`src/rtl/my_alu_seq_pkg.sv`:
```
// -----------------------------------------------------------------------------
// my_alu_seq_pkg
// Shared definitions for the sequential ALU: width constants, operation
// encodings, FSM state encodings and a small helper that says whether an
// operation needs the multi-cycle iteration datapath.
// No ports (package).
// -----------------------------------------------------------------------------
package my_alu_seq_pkg;

  localparam int OPW  = 3;   // opcode width
  localparam int DW   = 8;   // operand width
  localparam int RW   = 9;   // result width
  localparam int ITER = 8;   // iterations for mul/div/rest

  typedef enum logic [OPW-1:0] {
    OP_ADD  = 3'd0,
    OP_SUB  = 3'd1,
    OP_MUL  = 3'd2,
    OP_DIV  = 3'd3,
    OP_REST = 3'd4
  } op_t;

  typedef enum logic [1:0] {
    ST_IDLE = 2'd0,
    ST_CALC = 2'd1,
    ST_DONE = 2'd2
  } state_t;

  // Division-family opcodes share the restoring datapath.
  function automatic logic is_div_op(input logic [OPW-1:0] op);
    return (op == OP_DIV) || (op == OP_REST);
  endfunction

  // mul always iterates; div/rest iterate only with a non-zero divisor,
  // a zero divisor is resolved immediately as an error.
  function automatic logic is_iterative(input logic [OPW-1:0] op,
                                        input logic [DW-1:0]  b);
    return (op == OP_MUL) || (is_div_op(op) && (b != '0));
  endfunction

endpackage

```
`src/rtl/my_alu_seq_iter.sv`:
```
// -----------------------------------------------------------------------------
// my_alu_iter
// One-bit-per-cycle iteration datapath shared by multiply (shift-add, LSB
// first) and divide/remainder (restoring division, MSB first).
// Ports:
//   clk, rst_n       clock, asynchronous active-low reset
//   load             initialise registers from a/b (accepting edge)
//   step             perform one iteration
//   div_mode         1 = restoring division, 0 = shift-add multiply
//   a, b             raw operands, used only when load=1
//   product_next     16-bit partial product after the current step
//   quotient_next    quotient register after the current step
//   remainder_next   remainder after the current step
// The *_next outputs are the register values the current step will write,
// so the owner can capture the final answer on the last iteration edge.
// -----------------------------------------------------------------------------
module my_alu_iter
  import my_alu_seq_pkg::*;
(
  input  logic            clk,
  input  logic            rst_n,
  input  logic            load,
  input  logic            step,
  input  logic            div_mode,
  input  logic [DW-1:0]   a,
  input  logic [DW-1:0]   b,
  output logic [2*DW-1:0] product_next,
  output logic [DW-1:0]   quotient_next,
  output logic [DW-1:0]   remainder_next
);

  // acc_reg : partial product (mul) or partial remainder (div)
  // opnd_reg: shifting multiplicand (mul) or divisor in low byte (div)
  // sh_reg  : multiplier shifting right (mul) or dividend/quotient (div)
  logic [2*DW-1:0] acc_reg,  acc_next;
  logic [2*DW-1:0] opnd_reg, opnd_next;
  logic [DW-1:0]   sh_reg,   sh_next;

  logic [DW:0]     rem_shift;
  logic [DW+1:0]   rem_diff;
  logic [DW:0]     rem_new;
  logic            q_bit;

  always_comb begin
    acc_next  = acc_reg;
    opnd_next = opnd_reg;
    sh_next   = sh_reg;
    rem_shift = {acc_reg[DW-1:0], sh_reg[DW-1]};
    rem_diff  = {1'b0, rem_shift} - {2'b00, opnd_reg[DW-1:0]};
    q_bit     = ~rem_diff[DW+1];
    rem_new   = q_bit ? rem_diff[DW:0] : rem_shift;
    if (div_mode) begin
      // Bring in the next dividend bit, subtract if it fits, and shift the
      // quotient bit into the vacated LSB of the dividend register.
      acc_next = {{(DW-1){1'b0}}, rem_new};
      sh_next  = {sh_reg[DW-2:0], q_bit};
    end else begin
      acc_next  = sh_reg[0] ? (acc_reg + opnd_reg) : acc_reg;
      opnd_next = {opnd_reg[2*DW-2:0], 1'b0};
      sh_next   = {1'b0, sh_reg[DW-1:1]};
    end
  end

  always_ff @(posedge clk or negedge rst_n) begin
    if (!rst_n) begin
      acc_reg  <= '0;
      opnd_reg <= '0;
      sh_reg   <= '0;
    end else if (load) begin
      acc_reg  <= '0;
      opnd_reg <= {{DW{1'b0}}, (div_mode ? b : a)};
      sh_reg   <= div_mode ? a : b;
    end else if (step) begin
      acc_reg  <= acc_next;
      opnd_reg <= opnd_next;
      sh_reg   <= sh_next;
    end
  end

  assign product_next   = acc_next;
  assign quotient_next  = sh_next;
  assign remainder_next = acc_next[DW-1:0];

endmodule

```
`src/rtl/my_alu_seq.sv`:
```
// -----------------------------------------------------------------------------
// my_alu_seq
// Sequential 8-bit ALU: add, sub, mul, div, rest. add/sub/errors finish one
// edge after accept; mul/div/rest iterate for 8 edges in my_alu_iter.
// Ports:
//   clk     rising-edge clock
//   rst_n   asynchronous active-low reset
//   start   request, sampled only in IDLE
//   op      0 add, 1 sub, 2 mul, 3 div, 4 rest, 5-7 invalid
//   a, b    8-bit unsigned operands
//   busy    high in CALC and DONE
//   done    one-cycle completion pulse (DONE state)
//   result  9-bit registered result
//   ovf     mul product did not fit in 9 bits
//   err     divide by zero or invalid op
// -----------------------------------------------------------------------------
module my_alu_seq
  import my_alu_seq_pkg::*;
(
  input  logic           clk,
  input  logic           rst_n,
  input  logic           start,
  input  logic [OPW-1:0] op,
  input  logic [DW-1:0]  a,
  input  logic [DW-1:0]  b,
  output logic           busy,
  output logic           done,
  output logic [RW-1:0]  result,
  output logic           ovf,
  output logic           err
);

  localparam logic [2:0] CNT_LAST = 3'(ITER - 1);

  state_t          state_reg;
  logic [2:0]      cnt_reg;
  logic [OPW-1:0]  op_reg;
  logic [DW-1:0]   a_reg;
  logic [DW-1:0]   b_reg;
  logic            busy_reg;
  logic            done_reg;
  logic [RW-1:0]   result_reg;
  logic            ovf_reg;
  logic            err_reg;

  logic            accept;
  logic            iter_run;
  logic            iter_step;
  logic            iter_div;
  logic [2*DW-1:0] prod_next;
  logic [DW-1:0]   quot_next;
  logic [DW-1:0]   rem_next;

  logic [RW-1:0]   fin_result;
  logic            fin_ovf;
  logic            fin_err;

  assign accept    = (state_reg == ST_IDLE) && start;
  assign iter_run  = is_iterative(op_reg, b_reg);
  assign iter_step = (state_reg == ST_CALC) && iter_run;
  // On the accepting edge the captured opcode is not yet registered, so the
  // datapath mode comes straight from the op input.
  assign iter_div  = accept ? is_div_op(op) : is_div_op(op_reg);

  my_alu_iter u_iter (
    .clk            (clk),
    .rst_n          (rst_n),
    .load           (accept),
    .step           (iter_step),
    .div_mode       (iter_div),
    .a              (a),
    .b              (b),
    .product_next   (prod_next),
    .quotient_next  (quot_next),
    .remainder_next (rem_next)
  );

  // Final values written on the edge entering DONE. For iterative ops this is
  // the last step edge, hence the use of the datapath's *_next outputs.
  always_comb begin
    fin_result = '0;
    fin_ovf    = 1'b0;
    fin_err    = 1'b0;
    case (op_t'(op_reg))
      OP_ADD: fin_result = {1'b0, a_reg} + {1'b0, b_reg};
      OP_SUB: fin_result = {1'b0, a_reg} - {1'b0, b_reg};
      OP_MUL: begin
        fin_result = prod_next[RW-1:0];
        fin_ovf    = |prod_next[2*DW-1:RW];
      end
      OP_DIV: begin
        if (b_reg == '0) begin
          fin_result = '1;
          fin_err    = 1'b1;
        end else begin
          fin_result = {1'b0, quot_next};
        end
      end
      OP_REST: begin
        if (b_reg == '0) begin
          fin_result = {1'b0, a_reg};
          fin_err    = 1'b1;
        end else begin
          fin_result = {1'b0, rem_next};
        end
      end
      default: fin_err = 1'b1;
    endcase
  end

  always_ff @(posedge clk or negedge rst_n) begin
    if (!rst_n) begin
      state_reg  <= ST_IDLE;
      cnt_reg    <= '0;
      op_reg     <= '0;
      a_reg      <= '0;
      b_reg      <= '0;
      busy_reg   <= 1'b0;
      done_reg   <= 1'b0;
      result_reg <= '0;
      ovf_reg    <= 1'b0;
      err_reg    <= 1'b0;
    end else begin
      case (state_reg)
        ST_IDLE: begin
          done_reg <= 1'b0;
          if (start) begin
            op_reg    <= op;
            a_reg     <= a;
            b_reg     <= b;
            ovf_reg   <= 1'b0;
            err_reg   <= 1'b0;
            cnt_reg   <= '0;
            busy_reg  <= 1'b1;
            state_reg <= ST_CALC;
          end
        end
        ST_CALC: begin
          if (iter_run) begin
            cnt_reg <= cnt_reg + 3'd1;  // wraps 7 -> 0 on the last step
          end
          if (!iter_run || (cnt_reg == CNT_LAST)) begin
            result_reg <= fin_result;
            ovf_reg    <= fin_ovf;
            err_reg    <= fin_err;
            done_reg   <= 1'b1;
            state_reg  <= ST_DONE;
          end
        end
        ST_DONE: begin
          done_reg  <= 1'b0;
          busy_reg  <= 1'b0;
          state_reg <= ST_IDLE;
        end
        default: begin
          done_reg  <= 1'b0;
          busy_reg  <= 1'b0;
          state_reg <= ST_IDLE;
        end
      endcase
    end
  end

  assign busy   = busy_reg;
  assign done   = done_reg;
  assign result = result_reg;
  assign ovf    = ovf_reg;
  assign err    = err_reg;

endmodule

```
`config.mk`:
```
export PLATFORM = asap7
export DESIGN_NAME = my_alu_seq
export DESIGN_NICKNAME = d
export VERILOG_FILES = /design/src/rtl/my_alu_seq_pkg.sv /design/src/rtl/my_alu_seq_iter.sv /design/src/rtl/my_alu_seq.sv
export SDC_FILE = /design/constraint.sdc
export NUM_CORES = 1
export LEC_CHECK = 0
export BUFFER_PORTS_ARGS = -buffer_cell BUFx2_ASAP7_75t_R
export CAP_MARGIN = 30
export CORE_MARGIN = 1
export CORE_UTILIZATION = 25
export CORNER = TC
export DETAILED_ROUTE_END_ITERATION = 8
export GPL_ROUTABILITY_DRIVEN = 0
export HOLD_SLACK_MARGIN = 15.0
export PLACE_DENSITY = 0.49
export SETUP_SLACK_MARGIN = 15.0
export SKIP_LAST_GASP = 1
export SYNTH_ARGS = -nofsm -noshare
export SYNTH_HDL_FRONTEND = slang
export SYNTH_SLANG_ARGS = --single-unit
```
`constraint.sdc`:
```
# times in ps, capacitances in fF
create_clock -name clk -period 400 [get_ports clk]
set_input_delay 20 -clock clk [delete_from_list [all_inputs] [get_ports clk]]
set_output_delay 20 -clock clk [all_outputs]
set_load 1 [all_outputs]
```
==> results of run 1 <==
## how the worst min path moves through the flow
stage,end,slack (ps),cells past startpoint
after floorplan,a_reg[0]$_DFFE_PN0P_,-1,0
after global placement,a_reg[3]$_DFFE_PN0P_,50,2
after CTS,a_reg[2]$_DFFE_PN0P_,16,4
after global routing,u_iter.opnd_reg[4]$_DFFE_PN0P_,17,4
after detailed placement,a_reg[3]$_DFFE_PN0P_,51,2
final,u_iter.opnd_reg[4]$_DFFE_PN0P_,18,4
## per-layer routing
layer / vias up / share of wire (%) / global-route usage, %
M1: 3167 / - / -
M2: 4893 / 43 / 16.7
M3: 351 / 50 / 13.9
M4: 36 / 5.9 / 1.14
M5: 0 / 1.6 / 1.26
M6: 0 / 0 / 0
M7: - / 0 / 0
## critical path, stage by stage (launching register included)
cell	delay, ps
DFFASRHQNx1	69
INVx1	18
AND2x2	24
FAx1	21
BUFx3	26
MAJx2	29
AO221x1	37
BUFx3	26
NAND3x2	17
AND5x1	42
AO221x1	26
OA211x2	29
OA31x2	26
## synth_stat cells, drive strengths merged (4+ instances only)
library cell and instances:
AO21 88, DFFASRHQN 77, INV 66, BUF 61
NAND2 56, AND2 50, NOR2 38, OA21 37
AND3 32, OR3 32, OAI21 26, XNOR2 25
XOR2 21, OA211 20, MAJ 18, AND4 16
AO221 16, AOI21 16, AO32 13, OAI22 13
OR2 11, AOI211 8, AOI22 7, OR4 7
NAND3 6, OA31 6, AO22 5, FA 5
AO222 4, NOR3 4
## kinds of logic (layout without fill, tap and decap cells)
logic type | count (synthesis) | count (layout) | synth area share, %
compound gates | 270 | 271 | 30.3
xor+xnor | 46 | 46 | 7.15
fa+ha+maj | 23 | 23 | 3.25
buf+inv | 127 | 260 | 8.16
flops | 77 | 77 | 28.1
other cells | 1 | 77 | 0.0420
simple gates | 257 | 257 | 23.0
## power by group
| group | internal [mW] | switching, mW | total [mW] |
|---|---|---|---|
| Sequential | 0.324 | 0.0971 | 0.421 |
| Combinational | 0.933 | 0.915 | 1.85 |
| Clock | 0.0590 | 0.0914 | 0.150 |
| Total | 1.32 | 1.10 | 2.42 |
## metrics by stage
| stage | hold WS, ps | power [mW] | setup WS [ps] | std cells |
|---|---|---|---|---|
| global route | 17.2 | 2.51 | -19.5 | 1161 |
| detailed placement | 50.8 | 2.18 | -6.62 | 1072 |
| CTS | 16.2 | 2.38 | -7.23 | 1151 |
| floorplan | -1.16 | 1.90 | -27.5 | 877 |
| finish | 18.1 | 2.42 | -8.83 | 1161 |
| global placement | 50.1 | 2.18 | -4.97 | 1072 |
## layout by cell type (no fill, tap or decap), drive strengths merged, types with 8 or more instances in the layout
cell	instances
AND2	50
AND3	32
AND4	16
AO21	88
AO221	16
AO32	13
AOI21	16
AOI211	8
BUF	189
DFFASRHQN	77
INV	71
MAJ	18
NAND2	56
NOR2	38
OA21	37
OA211	20
OAI21	26
OAI22	13
OR2	11
OR3	32
TIEHI	77
XNOR2	25
XOR2	21
## timing repair
item                                    in CTS  in global routing
cloned                                       0                  1
pin swaps                                   19                 22
setup buffers                                9                  9
endpoints found under the setup margin      20                 29
hold endpoints to repair                    67                  0
hold buffers                                54                  0
gates resized for setup                      4                  6
## area by class of cell
cell class	count	area share, %
tap	150	3.55
inverter	66	2.35
multi-input combinational	597	54.2
timing repair buffer	178	12.2
clock buffer	11	0.969
sequential	77	23.7
tie	77	2.73
clock inverter	5	0.331
==> impl_results.md, run 1 <==
- GRT overflow: 0
- Final #Nets: roughly 1.0k
- Crit-path max FO: 3
- # IOs: 35
- Share of cells above drive strength 1: roughly 40%
- Multi-input logic area: around 67 µm²
- Die ar.: 502 µm²
- Launch point of the worst reg-to-reg path: u_iter.opnd_reg[0]$_DFFE_PN0P_
- CTS Buffer Depth: 2
- DRT antenna net count: 0
- WL M2: approximately 1200 µm
- Relative max-transition margin: approximately two fifths
- H-tree lvl count: 3
- Syn-to-layout area delta: 18.6%
- Leakage: just under 100 nW
- Initial drt markers: between 200 and 250
- Clk slew on worst S/H paths: ~28 ps
- Wire length on M4: 169 µm
- Die X: approximately 22 µm
- Final Hold Fails: 0
- Vias in the first global route: approximately 7.5k
- Clock Skew: between 5 and 6 ps
- Crit path launch: u_iter.opnd_reg[0]$_DFFE_PN0P_
- Fmax: between 2 and 2.5 GHz
- Failing checks: setup timing
- Total Routing Usage GR: 6.82%
- Area after DPL: ~120 µm²
- Sink Count: slightly below 80
- CTS Buf Count: 9
- Worst slew pin tran: 195 ps
- Worst skew pair latency: 68 ps
- Critical path type: flip-flop to flip-flop
- Startpoint types: flip-flop
- Main synth FF type: DFFASRHQNx1
- Min cycle time layout: about 410 ps
- First-pass GRT wire length: 4280 µm
- Max Cap Viol: 0
- Fin crit share: 102%
- TritonRoute pass-1 iters: 4
- Top cells by area, synth: DFFASRHQNx1, AO21x1, NAND2x1
- Via count: 8447
- Setup TNS: -10.2 ps
- Cells after synthesis: ~800
- Die Ht: approximately 22 µm
- Routed vias/inst: about 7.3
- WP data required: about 450 ps
- Sequential fraction of the synthesis area: 28.1%
- Reg-to-Reg End: result[6]$_DFFE_PN0P_
- Async SR Flop Fraction: 100%
- Worst setup margin: -8.83 ps
- Power per cell area: 19600 mW/mm²
- Status: finished, violations left
- Largest net degree at the start of global routing: 56
- CTS tree: built
- HP Class: input port to flip-flop
- DP HPWL: 2150 µm
- Register bit total from synthesis: 77
- Synthesized area: 104 µm²
- Util after Layout: ~30%
- WL/cell: 2.47 µm
- # DRC: 0
- Ys Warns: 1
- Final design area excluding fillers: 123 µm²
- CTS Root Cell: BUFx4
- Hold Path Origin: b[4]
- Total routed wirelength: between 2000 and 3000 µm
- Core area: roughly 400 µm²
- # port buffers: 34
- Max rail drop VDD: between 0.004 and 0.005 V
- Fillers: slightly below 2k
- Synth area leader: DFFASRHQNx1
- Worst Setup EP: result[6]$_DFFE_PN0P_
- Final setup viols: 2
- Register area: 29.2 µm²
- RSZ-0062 raised after global routing: true
- WP data arrival: 460 ps
- Reg2Reg Setup Slack: -9 ps
- Cell variety after synth: just under 50
- Reg2Reg Depth: 12
- Fin. max-slew vios: 0
- Top-area cell type share of the netlist area: 28.1%
- DR WL M3: roughly 1400 µm
- Std cell rows: 75
- CP endpoint kind: flip-flop
- Initial Util: about 25%
- Synthesized area per cell: 0.130 µm²
- Inserted Diodes: 0
Power figures use the tool's default switching activity.
==> inputs of run 2 (changes only) <==
Settings changed: SKIP_LAST_GASP 1 to not set.
==> run 2 against run 1 <==
Against the previous run:
- the run still ends with setup timing unresolved
- register-to-register slack worse by 2 ps
- clock power is essentially flat
- count of clock-buffer cells in the layout did not move
- sequential share of layout area stayed put
- global-route usage hardly changed
- combinational power hardly changed
- hold slack improved by 1.1 ps
- clock skew grew 0.53 ps
- highest routed layer unchanged
==> impl_results.md, run 2 (synthesis results as in run 1) <==
- First-pass GRT wire length: 4280 µm
- Hold Path Origin: b[4]
- Power per cell area: approximately 20000 mW/mm²
- Inserted Diodes: 0
- Via count: roughly 8.5k
- Die Ht: 22.4 µm
- CTS tree: built
- RSZ-0062 raised after global routing: true
- GRT overflow: 0
- Reg-to-Reg End: result[6]$_DFFE_PN0P_
- DR WL M3: 1420 µm
- Combinational share of power: between 70% and 80%
- Fmax: between 2 and 2.5 GHz
- WL/cell: roughly 2.5 µm
- Hold depth: 4
- Crit-path max FO: 3
- Final Hold Fails: 0
- Total Routing Usage GR: 6.81%
- Worst slew pin tran: 183 ps
- Total routed wirelength: 2870 µm
- Worst skew pair latency: just under 70 ps
- Max rail drop VDD: between 0.004 and 0.005 V
- Sequential share of power: about 17%
- Fin. max-slew vios: 0
- Leakage: around 96 nW
- Internal power: around 1.3 mW
- Std cell rows: 75
- WL M2: ~1200 µm
- Hold Path End: u_iter.opnd_reg[4]$_DFFE_PN0P_
- DP HPWL: 2150 µm
- WP data required: around 450 ps
- H-tree lvl count: 3
- Core area: just over 400 µm²
- CP endpoint kind: flip-flop
- Routed vias/inst: roughly 7.3
- Status: finished, violations left
- Launch point of the worst reg-to-reg path: u_iter.opnd_reg[0]$_DFFE_PN0P_
- Final #Nets: 1033
- Fin crit share: 103%
- Clock share of power: just over 6%
- Critical path depth: 12
- CTS Root Cell: BUFx4
- Cell Chain, Critical Path: INVx1, AND2x2, FAx1, BUFx3, MAJx2, AO221x1, BUFx3, NAND3x2, AND5x1, AO221x1, OA211x2, OA31x2
- Min cycle time layout: 410 ps
- Hold_ws: 19.2 ps
- Clock Skew: between 6 and 7 ps
- Die X: 22.4 µm
- Clk slew on worst S/H paths: about 28 ps
- CTS Buffer Depth: 2
- CP top delay family: compound AO/OA/AOI/OAI gates
- Startpoint types: flip-flop
- WP data arrival: roughly 460 ps
- # IOs: 35
- Fillers: slightly below 2k
- Critical path type: flip-flop to flip-flop
- Die ar.: about 500 µm²
- Commonest non-fill, non-tap cells in the layout: BUFx2, AO21x1, DFFASRHQNx1, TIEHIx1, BUFx3
- Syn-to-layout area delta: 18.6%
- Largest net degree at the start of global routing: 56
- TritonRoute pass-1 iters: 3
- Most common cell after layout, fill and taps aside: BUFx2
- WP buf/inv: 3
- Worst path slowest cell: DFFASRHQNx1
- Worst setup margin: -10.4 ps
- HP Class: input port to flip-flop
- Final setup viols: 2
- Share of cells above drive strength 1: 40.3%
- Max incr delay on CP: just under 70 ps
- Reg2Reg Depth: 12
- Net switching power: between 1 and 1.5 mW
- Max Cap Viol: 0
- Failing checks: setup timing
- Switching Share: approximately 46%
- Util after Layout: around 30%
- CTS Buf Count: 9
- Wire length on M4: approximately 180 µm
- Relative max-transition margin: a little over two fifths
- # DRC: 0
- Initial drt markers: approximately 230
- # port buffers: 34
- DRT antenna net count: 0
- Reg2Reg Setup Slack: -10 ps
- Initial Util: 25.2%
- Vias in the first global route: between 7k and 8k
- Sink Count: between 70 and 80
-- run 2: stage by stage --
step / total power, mW / std cells / setup slack, ps / TNS (ps) / instance area, µm²
after floorplan: 1.90 / 877 / -27.5 / -122 / 108
after global placement: 2.18 / 1072 / -4.97 / -8.87 / 116
after detailed placement: 2.18 / 1072 / -6.62 / -12.9 / 116
after CTS: 2.38 / 1151 / -7.23 / -19.1 / 122
after global routing: 2.51 / 1161 / -19.5 / -70.5 / 123
final: 2.42 / 1161 / -10.4 / -12.6 / 123
-- run 2: repair_timing --
| item | 4_1_cts | 5_1_grt |
|---|---|---|
| setup endpoints to repair | 20 | 29 |
| cloned | 0 | 1 |
| gates resized for setup | 4 | 6 |
| hold buffers | 54 | 0 |
| setup buffers | 9 | 9 |
| endpoints found under the hold margin | 67 | 0 |
| pin swaps | 30 | 32 |
-- run 2: cell type report --
cell class | count | area (µm²) | area share, %
Clock inverter | 5 | 0.408 | 0.331
Sequential cell | 77 | 29.2 | 23.7
Timing Repair Buffer | 178 | 15.1 | 12.2
Tap cell | 150 | 4.37 | 3.55
Inverter | 66 | 2.90 | 2.35
Multi-Input combinational cell | 597 | 66.8 | 54.2
Tie cell | 77 | 3.37 | 2.73
Clock buffer | 11 | 1.20 | 0.969
-- run 2: power by group through the flow --
stage | clock, mW | combinational (mW) | sequential, mW
3_5_place_dp | 0 | 1.75 | 0.430
6_report | 0.151 | 1.85 | 0.421
3_3_place_gp | 0 | 1.75 | 0.430
4_1_cts | 0.155 | 1.81 | 0.422
5_1_grt | 0.160 | 1.92 | 0.428
2_1_floorplan | 0 | 1.49 | 0.405
-- run 2: how the worst max path moves through the flow --
stage | startpoint | endpoint | slack [ps]
2_1_floorplan | op_reg[0]$_DFFE_PN0P_ | result[7]$_DFFE_PN0P_ | -27
3_3_place_gp | u_iter.opnd_reg[0]$_DFFE_PN0P_ | result[7]$_DFFE_PN0P_ | -5
3_5_place_dp | u_iter.opnd_reg[0]$_DFFE_PN0P_ | result[7]$_DFFE_PN0P_ | -7
4_1_cts | u_iter.opnd_reg[0]$_DFFE_PN0P_ | result[6]$_DFFE_PN0P_ | -7
5_1_grt | u_iter.opnd_reg[0]$_DFFE_PN0P_ | result[6]$_DFFE_PN0P_ | -19
6_report | u_iter.opnd_reg[0]$_DFFE_PN0P_ | result[6]$_DFFE_PN0P_ | -10
-- run 2: routing by layer --
layer  part of all wire [%]  up-vias  global-route usage [%]
M2                       43     4899                    16.7
M6                        0        0                       0
M7                        0        -                       0
M4                      6.3       35                    1.14
M3                       50      397                    13.9
M1                        -     3167                       -
M5                      1.5        0                    1.26
-- run 2: tightest hold or removal path, stage by stage --
cell,delay [ps]
BUFx2,16
BUFx2,21
AO221x1,27
AO21x1,20
